### config.mk
export PLATFORM = ihp-sg13g2
export DESIGN_NAME = vlc_4b6b_rx_flat
export DESIGN_NICKNAME = d
export VERILOG_FILES = /design/src/rtl/vlc_4b6b_rx_if.sv /design/src/rtl/vlc_4b6b_rx.sv /design/src/flat_wrapper.sv
export SDC_FILE = /design/constraint.sdc
export NUM_CORES = 1
export LEC_CHECK = 0
export ABC_AREA = 0
export BUFFER_PORTS_ARGS = -buffer_cell sg13g2_buf_2
export CAP_MARGIN = 30
export CORE_MARGIN = 22
export CORE_UTILIZATION = 65
export DETAILED_ROUTE_END_ITERATION = 16
export HOLD_SLACK_MARGIN = 0.08
export PLACE_DENSITY = 0.84
export SLEW_MARGIN = 15
export SYNTH_ARGS = -nofsm -noshare
export SYNTH_HDL_FRONTEND = slang
export SYNTH_SLANG_ARGS = --single-unit
### constraint.sdc
create_clock -name clk -period 2.96 [get_ports clk]
set_input_delay 0.296 -clock clk [delete_from_list [all_inputs] [get_ports clk]]
set_output_delay 0.296 -clock clk [all_outputs]
set_load 0.005 [all_outputs]
### src/rtl/vlc_4b6b_rx_if.sv
// Bit-stream input and decoded-frame output bundle for the 4B6B receiver.
interface vlc_4b6b_rx_if;
  logic       bit_valid;
  logic       bit_in;
  logic [7:0] data_out;
  logic       data_valid;
  logic       frame_start;
  logic [7:0] frame_len;
  logic       frame_done;
  logic       sym_err;
  logic       busy;

  modport master (
    output bit_valid, bit_in,
    input  data_out, data_valid, frame_start, frame_len, frame_done, sym_err, busy
  );

  modport slave (
    input  bit_valid, bit_in,
    output data_out, data_valid, frame_start, frame_len, frame_done, sym_err, busy
  );
endinterface

### src/rtl/vlc_4b6b_rx.sv
// VLC 4B6B receive framer: SFD hunt, 6-bit symbol decode, nibble pairing,
// length-prefixed payload output with bit-gap timeout.
module vlc_4b6b_rx #(
  parameter int unsigned       SFD_W   = 12,
  parameter logic [SFD_W-1:0]  SFD     = 12'b111000111000,
  parameter int unsigned       TIMEOUT = 1024
) (
  input  logic               clk,
  input  logic               rst,
  vlc_4b6b_rx_if.slave       bus
);

  localparam int unsigned TW = (TIMEOUT > 1) ? $clog2(TIMEOUT) : 1;

  typedef enum logic [1:0] {HUNT, LEN, DATA} state_t;

  state_t           state_q, state_d;
  // Only the older bits are stored; the newest bit is bit_in itself.
  logic [SFD_W-2:0] sfd_q, sfd_d;
  logic [4:0]       sym_q, sym_d;
  logic [2:0]       bcnt_q, bcnt_d;
  logic             half_q, half_d;
  logic [3:0]       hi_q, hi_d;
  logic [7:0]       rem_q, rem_d;
  logic [TW-1:0]    tmo_q, tmo_d;
  logic [7:0]       dout_q, dout_d;
  logic [7:0]       len_q, len_d;
  logic             dv_q, dv_d, fs_q, fs_d, fd_q, fd_d, se_q, se_d;

  logic [SFD_W-1:0] sfd_full;
  logic [5:0]       sym_full;
  logic [4:0]       dec;
  logic [7:0]       pair_byte;

  // Returns {valid, nibble} for a received codeword.
  function automatic logic [4:0] decode(input logic [5:0] cw);
    case (cw)
      6'b001110: decode = 5'h10;
      6'b001101: decode = 5'h11;
      6'b010011: decode = 5'h12;
      6'b010110: decode = 5'h13;
      6'b010101: decode = 5'h14;
      6'b100011: decode = 5'h15;
      6'b100110: decode = 5'h16;
      6'b100101: decode = 5'h17;
      6'b011001: decode = 5'h18;
      6'b011010: decode = 5'h19;
      6'b011100: decode = 5'h1A;
      6'b110001: decode = 5'h1B;
      6'b110010: decode = 5'h1C;
      6'b101001: decode = 5'h1D;
      6'b101010: decode = 5'h1E;
      6'b101100: decode = 5'h1F;
      default:   decode = 5'h00;
    endcase
  endfunction

  // Next-state and next-output logic; every pulse is prepared here and
  // registered, so it appears one clock after the completing bit.
  always_comb begin
    state_d   = state_q;
    sfd_d     = sfd_q;
    sym_d     = sym_q;
    bcnt_d    = bcnt_q;
    half_d    = half_q;
    hi_d      = hi_q;
    rem_d     = rem_q;
    tmo_d     = tmo_q;
    dout_d    = dout_q;
    len_d     = len_q;
    dv_d      = 1'b0;
    fs_d      = 1'b0;
    fd_d      = 1'b0;
    se_d      = 1'b0;
    sfd_full  = {sfd_q, bus.bit_in};
    sym_full  = {sym_q, bus.bit_in};
    dec       = decode(sym_full);
    pair_byte = {hi_q, dec[3:0]};

    case (state_q)
      HUNT: begin
        tmo_d  = '0;
        bcnt_d = '0;
        half_d = 1'b0;
        if (bus.bit_valid) begin
          sfd_d = sfd_full[SFD_W-2:0];
          if (sfd_full == SFD) begin
            fs_d    = 1'b1;
            state_d = LEN;
          end
        end
      end
      LEN, DATA: begin
        if (bus.bit_valid) begin
          tmo_d = '0;
          sym_d = sym_full[4:0];
          if (bcnt_q == 3'd5) begin
            bcnt_d = '0;
            if (!dec[4]) begin
              se_d    = 1'b1;
              state_d = HUNT;
              sfd_d   = '0;
            end else if (!half_q) begin
              hi_d   = dec[3:0];
              half_d = 1'b1;
            end else begin
              half_d = 1'b0;
              if (state_q == LEN) begin
                len_d = pair_byte;
                if (pair_byte == 8'd0) begin
                  fd_d    = 1'b1;
                  state_d = HUNT;
                  sfd_d   = '0;
                end else begin
                  rem_d   = pair_byte;
                  state_d = DATA;
                end
              end else begin
                dout_d = pair_byte;
                dv_d   = 1'b1;
                rem_d  = rem_q - 8'd1;
                if (rem_q == 8'd1) begin
                  fd_d    = 1'b1;
                  state_d = HUNT;
                  sfd_d   = '0;
                end
              end
            end
          end else begin
            bcnt_d = bcnt_q + 3'd1;
          end
        end else if (tmo_q == TW'(TIMEOUT - 1)) begin
          se_d    = 1'b1;
          state_d = HUNT;
          sfd_d   = '0;
          tmo_d   = '0;
        end else begin
          tmo_d = tmo_q + 1'b1;
        end
      end
      default: begin
        state_d = HUNT;
        sfd_d   = '0;
      end
    endcase
  end

  // State and output registers with synchronous reset.
  always_ff @(posedge clk) begin
    if (rst) begin
      state_q <= HUNT;
      sfd_q   <= '0;
      sym_q   <= '0;
      bcnt_q  <= '0;
      half_q  <= 1'b0;
      hi_q    <= '0;
      rem_q   <= '0;
      tmo_q   <= '0;
      dout_q  <= '0;
      len_q   <= '0;
      dv_q    <= 1'b0;
      fs_q    <= 1'b0;
      fd_q    <= 1'b0;
      se_q    <= 1'b0;
    end else begin
      state_q <= state_d;
      sfd_q   <= sfd_d;
      sym_q   <= sym_d;
      bcnt_q  <= bcnt_d;
      half_q  <= half_d;
      hi_q    <= hi_d;
      rem_q   <= rem_d;
      tmo_q   <= tmo_d;
      dout_q  <= dout_d;
      len_q   <= len_d;
      dv_q    <= dv_d;
      fs_q    <= fs_d;
      fd_q    <= fd_d;
      se_q    <= se_d;
    end
  end

  assign bus.data_out    = dout_q;
  assign bus.data_valid  = dv_q;
  assign bus.frame_start = fs_q;
  assign bus.frame_len   = len_q;
  assign bus.frame_done  = fd_q;
  assign bus.sym_err     = se_q;
  assign bus.busy        = (state_q != HUNT);

endmodule

### src/flat_wrapper.sv
// flat-port wrapper written by rule: the top's interface ports become plain ports
module vlc_4b6b_rx_flat 
#(
  parameter int unsigned       SFD_W   = 12,
  parameter logic [SFD_W-1:0]  SFD     = 12'b111000111000,
  parameter int unsigned       TIMEOUT = 1024
)
  (clk, rst, bus_bit_valid, bus_bit_in, bus_data_out, bus_data_valid, bus_frame_start, bus_frame_len, bus_frame_done, bus_sym_err, bus_busy);
  vlc_4b6b_rx_if bus_i ();
  input  logic clk;
  input  logic rst;
  input wire logic [$bits(bus_i.bit_valid)-1:0] bus_bit_valid;
  input wire logic [$bits(bus_i.bit_in)-1:0] bus_bit_in;
  output wire logic [$bits(bus_i.data_out)-1:0] bus_data_out;
  output wire logic [$bits(bus_i.data_valid)-1:0] bus_data_valid;
  output wire logic [$bits(bus_i.frame_start)-1:0] bus_frame_start;
  output wire logic [$bits(bus_i.frame_len)-1:0] bus_frame_len;
  output wire logic [$bits(bus_i.frame_done)-1:0] bus_frame_done;
  output wire logic [$bits(bus_i.sym_err)-1:0] bus_sym_err;
  output wire logic [$bits(bus_i.busy)-1:0] bus_busy;
  assign bus_i.bit_valid = bus_bit_valid;
  assign bus_i.bit_in = bus_bit_in;
  assign bus_data_out = bus_i.data_out;
  assign bus_data_valid = bus_i.data_valid;
  assign bus_frame_start = bus_i.frame_start;
  assign bus_frame_len = bus_i.frame_len;
  assign bus_frame_done = bus_i.frame_done;
  assign bus_sym_err = bus_i.sym_err;
  assign bus_busy = bus_i.busy;
  vlc_4b6b_rx #(.SFD_W(SFD_W), .SFD(SFD), .TIMEOUT(TIMEOUT)) u_core (.clk(clk), .rst(rst), .bus(bus_i));
endmodule
==> out/metrics.yaml, run 1 <==
power_and_ir_drop:
  leakage_nw: 208
  powerDensity_nw_per_um2: 238
  peakVddDrop_v: 0.00620
  power_mw: 1.85
grt:
  antenna_found_initial: 0
  grt_use_total_pct: 7.90
  grt.overflow.total: 0
  grt_max_degree: 17
  grt_first_pass_wirelength_mm: 19.9
  grt_pass1_vias: 3333
critical_path:
  cpLargestDelayFamily: "compound AO/OA/AOI/OAI gates"
  crit_buf_inv: 2
  crit_type: "flop to flop"
  cp_slowest_cell: "a221oi_1"
  cp_common_cell: "buf_1"
  start_kind: "flop"
  crit_path_end_kind: "flop"
  worstPathArrival_ns: 2.27
  worstPathRequired_ns: 3.17
  crit_chain: "buf_1 > nor2_2 > a22oi_1 > o21ai_1 > a221oi_1 > a21o_2 > buf_1 > nand4_1 > a21oi_1"
  critPathMaxStageDelay_ns: 0.49
  worstPathMaxFanout: 8
synthesis:
  synth_compound_area_share_pct: 16.6
  synth_area_leaders: "dfrbpq_1 (45%), a21oi_1 (6.4%), nand2_1 (6.0%), nor2_1 (5.2%), o21ai_1 (5.1%)"
  synth_cell_types: 39
  syn_avg_cell_area_um2: 14.8
  synth_mux_area_share_pct: 1.04
  syn-cell-area_um2: 6960
  ys_ff_latch: 64
  synth_xor_area_share_pct: 2.92
  synth-simple-area-share_pct: 26.5
  seq_area_frac_synth_pct: 45.1
  synth_warnings: 1
  synth_comb_area_leader: "simple AND/OR/NAND/NOR gates"
  synth.top_cell.area_share_pct: 45.1
  yosysTopAreaCell: "dfrbpq_1"
  netlist_instances: 469
final_layout:
  fill_cells: 488
  utilization_pct: 74.0
  final-seq-area_um2: 3140
  post_route_cells_drive_above_1_share_pct: 9.80
  n_antenna_cell: 0
  fin_nets: 567
  multi_input_area_um2: 3270
  area_delta_synth_final_pct: 11.9
clock_tree:
  cts_sinks: 64
  h-tree-depth: 4
  numCtsBuffers: 17
  root_buffer: "buf_4"
  clk_path_buf_depth: 2
  postCtsHoldBufs: 1
  cts_setup_buffers: 0
  clk_latency_ns: 0.34
  post_cts_resized: 0
  cts_tree: "done"
  clk_pin_slew_ns: 0.03
timing:
  finalSetupViolations: 0
  finClkSkew_ns: 0.00785
  worst_pin_slew_ns: 0.551
  drv_fanout: 1
  setup_tns_ns: 0
  max_freq_mhz: 484
  hold_viol: 0
  drv_slew: 0
  period_share_pct: 69.9
  slew_headroom_pct: 78.0
  min_period_ns: 2.07
  layout_setup_ws_ns: 0.892
  rsz0062_at_grt: "false"
placed_design:
  place_ws_ns: 0.808
  gp_congestion: 0.481
  numPortBuffers: 24
  hpwl_mm: 9.15
die:
  core_region_area_um2: 10500
  io_pins: 25
  die_w_um: 147
  rows: 27
  dieArea_um2: 21800
  initial_core_util_pct: 66.1
  nWellTaps: 0
  die_h_um: 147
detailed_routing:
  wl_mm: 12.0
  vias: 3429
  drcViolationCount: 0
  vias_per_cell: 6.11
  first_pass_iters: 4
  post_drt_wl_per_cell_um: 21.4
  wl_metal4_um: 472
  drt_iter0_markers: 245
  wl_metal2_mm: 6.52
  ant_nets: 0
  wl_metal3_mm: 4.99
status:
  violations: "fanout limit"
  status: "finished with violations"
hold_path:
  worst_hold_path_type: "input pin to flop"
job:
  cap_violations: 0
## final timing paths
path	slack [ns]	depth (start not counted)	endpoint	from
worst max-delay path	0.89	9	u_core.sfd_q[6]$_SDFFE_PP0P_	u_core.sym_q[2]$_SDFFE_PP0P_
worst min-delay path	0.20	3	u_core.sfd_q[0]$_SDFFE_PP0P_	bus_bit_in
worst max register to register	0.89	9	u_core.sfd_q[6]$_SDFFE_PP0P_	u_core.sym_q[2]$_SDFFE_PP0P_
worst min register to register	0.29	2	u_core.bus.data_out[5]$_SDFFE_PP0P_	u_core.bus.data_out[5]$_SDFFE_PP0P_
## worst register-to-register path, stage by stage (launching register included)
cell and delay [ns]:
dfrbpq_1 0.24, buf_1 0.16, nor2_2 0.09, a22oi_1 0.15
o21ai_1 0.11, a221oi_1 0.49, a21o_2 0.26, buf_1 0.17
nand4_1 0.17, a21oi_1 0.10
## through the flow
stage	cell area, um^2	hold slack [ns]	instances
after floorplan	7420	0.277	532
after global placement	7380	0.283	543
after detailed placement	7380	0.288	543
after CTS	7790	0.183	561
after global routing	7790	0.193	561
final	7790	0.197	561
## cells in the mapped netlist, drive strengths merged
master / n
a21o: 9
a21oi: 51
a221oi: 4
a22oi: 14
and2: 9
and3: 2
and4: 3
buf: 39
dfrbpq: 64
inv: 19
mux2: 4
nand2: 59
nand2b: 6
nand3: 13
nand3b: 3
nand4: 16
nor2: 54
nor2b: 14
nor3: 16
nor4: 6
o21ai: 39
or2: 7
or3: 2
or4: 1
tiehi: 1
xnor2: 4
xor2: 10
## cell usage in the layout, fill, tap and decap left out, types with 18 or more instances in the layout
cell type | netlist | layout
a21oi_1 | 49 | 49
buf_1 | 14 | 26
buf_2 | 11 | 24
dfrbpq_1 | 64 | 64
inv_1 | 18 | 18
nand2_1 | 58 | 58
nor2_1 | 50 | 50
o21ai_1 | 39 | 39
tiehi | 1 | 64
## metal layers
metal | share of wire, % | GRT usage, % | vias up
Metal1 | - | - | 1783
Metal2 | 54 | 21.4 | 1536
Metal3 | 42 | 11.5 | 106
Metal4 | 3.9 | 0 | 4
Metal5 | 0.075 | 0 | -
## state kept, by name, indices dropped and copies added (netlist names), 2 cells and up
register              count
u_core.bcnt_q             3
u_core.bus.data_out       8
u_core.bus.frame_len      8
u_core.hi_q               4
u_core.rem_q              8
u_core.sfd_q             11
u_core.state_q            2
u_core.sym_q              5
u_core.tmo_q             10
## final cells by class
| class | instances | area share (%) |
|---|---|---|
| Clock buffer | 17 | 5.03 |
| Multi-Input combinational cell | 346 | 42.0 |
| Timing Repair Buffer | 51 | 5.43 |
| Sequential cell | 64 | 40.2 |
| Tie cell | 64 | 5.96 |
| Inverter | 19 | 1.35 |
## cells by family (layout without fill, tap and decap cells)
logic type,after synthesis,in the layout
mux,4,4
other cells,1,64
flops,64,64
compound gates,117,117
buf+inv,58,87
simple gates,211,211
xor+xnor,14,14
## where the power goes
| group | internal, mW | total [mW] | switching, mW |
|---|---|---|---|
| Sequential | 1.17 | 1.17 | 0.00107 |
| Combinational | 0.00891 | 0.0379 | 0.0290 |
| Clock | 0.407 | 0.640 | 0.233 |
(Power assumes the default switching activity.)
==> inputs of run 2 (changes only) <==
Settings changed: CORE_UTILIZATION 65 to 61, PLACE_DENSITY 0.84 to 0.79.
Clock period 2.96 ns to 2 ns, I/O delays scaled along.
==> run 2 against run 1 <==
The flow still finishes with violations (fanout limit). Sequential share of layout area down 0.12 points. Maximum frequency up 17%. Flip-flop and latch count is the same. Largest power group unchanged. First-iteration DRC count grew 25%. Design area grew 0.30%. Clock power grew 49%. Critical path type unchanged. Register-to-register slack got worse by 0.66 ns.
==> out/metrics.yaml, run 2 (same netlist as run 1, synthesis figures left out) <==
status:
  status: "finished with violations"
  violations: "fanout limit"
critical_path:
  start_kind: "flop"
  worstPathRequired_ns: 2.19
  cp_slowest_cell: "dfrbpq_1"
  worstPathArrival_ns: 1.96
  worstPathMaxFanout: 8
  critPathMaxStageDelay_ns: 0.26
  crit_type: "flop to flop"
  cp_common_cell: "a21oi_1"
  crit_path_end_kind: "flop"
  cpLargestDelayFamily: "compound AO/OA/AOI/OAI gates"
  crit_buf_inv: 2
  crit_chain: "buf_2 > xor2_1 > a22oi_1 > a21oi_1 > o21ai_1 > a21o_2 > buf_1 > nand4_1 > a21oi_1"
detailed_routing:
  vias_per_cell: 6.09
  ant_nets: 0
  drcViolationCount: 0
  post_drt_wl_per_cell_um: 21.6
  wl_mm: 12.2
  drt_iter0_markers: 307
  vias: 3439
  first_pass_iters: 4
power_and_ir_drop:
  pwr-share-seq_pct: 63.2
  switching_share_pct: 14.5
  netSwitchingPower_mw: 0.400
  intPower_mw: 2.35
  power_mw: 2.75
  powerDensity_nw_per_um2: 352
  peakVddDrop_v: 0.00341
  leakage_nw: 249
  clockPowerShare_pct: 34.8
  combPwrFrac_pct: 2.1
placed_design:
  place_area_um2: 7420
  numPortBuffers: 24
  hpwl_mm: 9.17
  place_ws_ns: 0.235
  place_inst: 548
  gp_congestion: 0.478
final_layout:
  post_route_cells_drive_above_1_share_pct: 10.1
  final-seq-area_um2: 3140
  top_register: "u_core.sfd_q"
  layout.cells.non_filler: 565
  fin_area_um2: 7810
  area_delta_synth_final_pct: 12.3
  n_antenna_cell: 0
  mostFrequentLayoutCells: "dfrbpq_1 (64), tiehi (64), nand2_1 (58), nor2_1 (50), a21oi_1 (49)"
  multi_input_area_um2: 3270
  fill_cells: 567
  largest_reg_flops: 11
  reg_top3: "u_core.sfd_q: 11 flops, u_core.tmo_q: 10 flops"
  fin_nets: 571
timing:
  finalSetupViolations: 0
  min_period_ns: 1.77
  max_freq_mhz: 566
  slew_headroom_pct: 84.4
  period_share_pct: 88.3
  finClkSkew_ns: 0.00483
  layout_setup_ws_ns: 0.234
  hold_viol: 0
  rsz0062_at_grt: "false"
  setup_tns_ns: 0
  drv_fanout: 1
  worst_pin_slew_ns: 0.391
  drv_slew: 0
die:
  nWellTaps: 0
  rows: 28
  die_w_um: 151
  initial_core_util_pct: 61.7
  dieArea_um2: 22700
  die_h_um: 151
  core_region_area_um2: 11300
  io_pins: 25
clock_tree:
  postCtsHoldBufs: 0
  clk_latency_ns: 0.33
  cts_setup_buffers: 0
  h-tree-depth: 4
  root_buffer: "buf_4"
  post_cts_resized: 0
  numCtsBuffers: 17
  clk_path_buf_depth: 2
  cts_tree: "done"
  clk_pin_slew_ns: 0.03
  cts_sinks: 64
grt:
  grt_use_total_pct: 7.75
  grt_first_pass_wirelength_mm: 19.9
  grt_pass1_vias: 3343
  antenna_found_initial: 0
  grt_max_degree: 17
  grt.overflow.total: 0
job:
  cap_violations: 0
hold_path:
  worst_hold_path_type: "input pin to flop"
run 2: cell types whose count changed in the layout (fill, tap and decap cells not counted), sizes merged:
cell	previous run	this run
buf	67	72
dlygate4sd3	1	0
run 2: power groups by stage:
stage          Clock [mW]  Combinational (mW)  Sequential (mW)
2_1_floorplan           0              0.0433             1.75
3_3_place_gp            0              0.0520             1.75
3_5_place_dp            0              0.0534             1.75
4_1_cts             0.976              0.0536             1.74
5_1_grt              1.03              0.0648             1.73
6_report            0.956              0.0570             1.74
run 2: path summary, 6_finish.rpt:
kind                                                      startpoint                              endpoint  slack [ns]  cells after the start
worst max register to register          u_core.sym_q[1]$_SDFFE_PP0P_          u_core.sfd_q[7]$_SDFFE_PP0P_        0.23                      9
worst max-delay path                    u_core.sym_q[1]$_SDFFE_PP0P_          u_core.sfd_q[7]$_SDFFE_PP0P_        0.23                      9
worst min register to register  u_core.bus.frame_len[6]$_SDFFE_PP0P_  u_core.bus.frame_len[6]$_SDFFE_PP0P_        0.29                      2
worst min-delay path                                      bus_bit_in          u_core.sfd_q[0]$_SDFFE_PP0P_        0.14                      3
run 2: layer usage:
metal | wire [um] | GRT usage (%)
Metal2 | 6530 | 20.2
Metal3 | 5090 | 11.8
Metal4 | 543 | 0.0628
Metal5 | 36 | 0
run 2: layout make-up:
cell class / count / area share, %
Sequential cell: 64 / 40.1
Clock buffer: 17 / 5.02
Timing Repair Buffer: 55 / 5.71
Multi-Input combinational cell: 346 / 41.9
Inverter: 19 / 1.35
Tie cell: 64 / 5.94
run 2: through the flow:
step                      hold slack [ns]  utilization, %
after floorplan                     0.277               -
after global placement              0.284            65.8
after detailed placement            0.285            65.8
after CTS                           0.121            69.3
after global routing                0.144            69.3
final                               0.144            69.3
run 2: worst register-to-register path: cells and delay by family (launching register included):
kind,cells,stage delay (ns)
flops,1,0.26
compound gates,5,0.70
simple gates,1,0.18
xor+xnor,1,0.13
buf+inv,2,0.35
==> inputs of run 3 (changes only) <==
Settings changed: CELL_PAD_IN_SITES_DETAIL_PLACEMENT set to 1, CELL_PAD_IN_SITES_GLOBAL_PLACEMENT set to 2, CORE_UTILIZATION 61 to 40, PLACE_DENSITY 0.79 to 0.94.
==> run 3 against run 2 <==
The run still ends with fanout limit unresolved. Combinational power rose by 1%. Clock skew fell by 0.00053 ns. Global-route usage fell by 1.6 points. First-iteration DRC count fell by 50%. Setup slack got worse by 0.048 ns. Hold slack improved by 0.018 ns. Critical path type unchanged.
==> out/metrics.yaml, run 3 (same netlist as run 1, synthesis figures left out) <==
die:
  nWellTaps: 0
  die_w_um: 176
  rows: 34
  core_region_area_um2: 16900
  initial_core_util_pct: 41.2
  dieArea_um2: 30900
  io_pins: 25
  die_h_um: 176
clock_tree:
  numCtsBuffers: 17
  h-tree-depth: 4
  cts_sinks: 64
  clk_latency_ns: 0.34
  clk_pin_slew_ns: 0.03
  post_cts_resized: 0
  clk_path_buf_depth: 2
  root_buffer: "buf_4"
  cts_tree: "done"
grt:
  grt_first_pass_wirelength_mm: 21.8
  grt_use_total_pct: 6.14
  grt_max_degree: 17
  antenna_found_initial: 0
  grt.overflow.total: 0
  grt_pass1_vias: 3497
placed_design:
  numPortBuffers: 24
  hpwl_mm: 10.3
  place_inst: 549
  gp_congestion: 0.507
timing:
  period_share_pct: 90.7
  max_freq_mhz: 551
  setup_tns_ns: 0
  finClkSkew_ns: 0.00430
  drv_slew: 0
  rsz0062_at_grt: "false"
  slew_headroom_pct: 82.0
  finalSetupViolations: 0
  hold_viol: 0
  min_period_ns: 1.81
  holdWs_ns: 0.162
  worst_pin_slew_ns: 0.451
  drv_fanout: 1
job:
  cap_violations: 0
final_layout:
  largest_reg_flops: 11
  final-seq-area_um2: 3140
  fill_cells: 1231
  multi_input_area_um2: 3270
  top_register: "u_core.sfd_q"
  fin_nets: 573
  n_antenna_cell: 0
  post_route_cells_drive_above_1_share_pct: 9.88
  area_delta_synth_final_pct: 12.6
  layout.cells.non_filler: 567
  reg_top3: "u_core.sfd_q: 11 flops, u_core.tmo_q: 10 flops"
  utilization_pct: 46.4
  mostFrequentLayoutCells: "dfrbpq_1 (64), tiehi (64), nand2_1 (58), nor2_1 (50), a21oi_1 (49)"
critical_path:
  worstPathArrival_ns: 2.02
  reg2reg_slack_ns: 0.19
  worstPathMaxFanout: 8
  r2r_end: "u_core.sfd_q[2]$_SDFFE_PP0P_"
  worstPathRequired_ns: 2.21
  crit_path_end_kind: "flop"
  r2r_cells: 9
  crit_type: "flop to flop"
  start_kind: "flop"
  r2r-start: "u_core.sym_q[4]$_SDFFE_PP0P_"
detailed_routing:
  vias_per_cell: 5.94
  vias: 3367
  post_drt_wl_per_cell_um: 23.9
  wl_mm: 13.5
  first_pass_iters: 4
  ant_nets: 0
  drt_iter0_markers: 152
  drcViolationCount: 0
status:
  status: "finished with violations"
  violations: "fanout limit"
hold_path:
  worst_hold_path_type: "input pin to flop"
  hold_path_depth: 4
  hold_end: "u_core.bcnt_q[0]$_SDFFE_PP0P_"
  hold_path.startpoint: "bus_bit_valid"
power_and_ir_drop:
  peakVddDrop_v: 0.00676
  power_mw: 2.76
  leakage_nw: 539
  powerDensity_nw_per_um2: 353
## run 3: critical path: stages (launching register included)
cell,delay [ns]
dfrbpq_1,0.24
buf_1,0.12
and2_1,0.12
nor2_1,0.07
a21oi_1,0.07
o21ai_1,0.37
a21o_2,0.24
buf_1,0.18
nand4_1,0.17
a21oi_1,0.10
## run 3: power by group
part | switching (mW) | internal, mW
clock network | 0.366 | 0.603
logic | 0.0444 | 0.0132
registers | 0.00164 | 1.73
total | 0.412 | 2.35
## run 3: worst max-delay path by stage
stage                            startpoint                           end  slack, ns  cells after the start
2_1_floorplan  u_core.sym_q[2]$_SDFFE_PP0P_  u_core.sfd_q[1]$_SDFFE_PP0P_       0.65                     10
3_3_place_gp   u_core.sym_q[4]$_SDFFE_PP0P_  u_core.sfd_q[1]$_SDFFE_PP0P_       0.30                      9
3_5_place_dp                     bus_bit_in  u_core.sfd_q[2]$_SDFFE_PP0P_       0.14                     10
4_1_cts        u_core.sym_q[4]$_SDFFE_PP0P_  u_core.sfd_q[2]$_SDFFE_PP0P_       0.21                      9
5_1_grt        u_core.sym_q[4]$_SDFFE_PP0P_  u_core.sfd_q[9]$_SDFFE_PP0P_       0.04                      9
6_report       u_core.sym_q[4]$_SDFFE_PP0P_  u_core.sfd_q[2]$_SDFFE_PP0P_       0.19                      9
## run 3: repair_timing
action / 4_1_cts / 5_1_grt
endpoints found under the setup margin: 0 / 0
hold buffers: 1 / 0
endpoints found under the hold margin: 4 / 0
setup buffers: 0 / 0
## run 3: area by class of cell
class | count | area share (%)
clock buffer | 17 | 5.00
timing repair buffer | 57 | 5.97
sequential | 64 | 40.0
tie | 64 | 5.93
multi-input combinational | 346 | 41.7
inverter | 19 | 1.34
## run 3: routing by layer
metal,wire length (um),vias to the layer above,global-route usage [%]
Metal5,0,-,0
Metal4,241,0,0
Metal3,5640,38,9.33
Metal2,7660,1538,16.0
Metal1,-,1791,-
## run 3: metrics by stage
| step | instance area, um^2 | setup slack, ns |
|---|---|---|
| 2_1_floorplan | 7420 | 0.652 |
| 3_3_place_gp | 7430 | 0.297 |
| 3_5_place_dp | 7430 | 0.142 |
| 4_1_cts | 7840 | 0.208 |
| 5_1_grt | 7840 | 0.0388 |
| 6_report | 7840 | 0.186 |
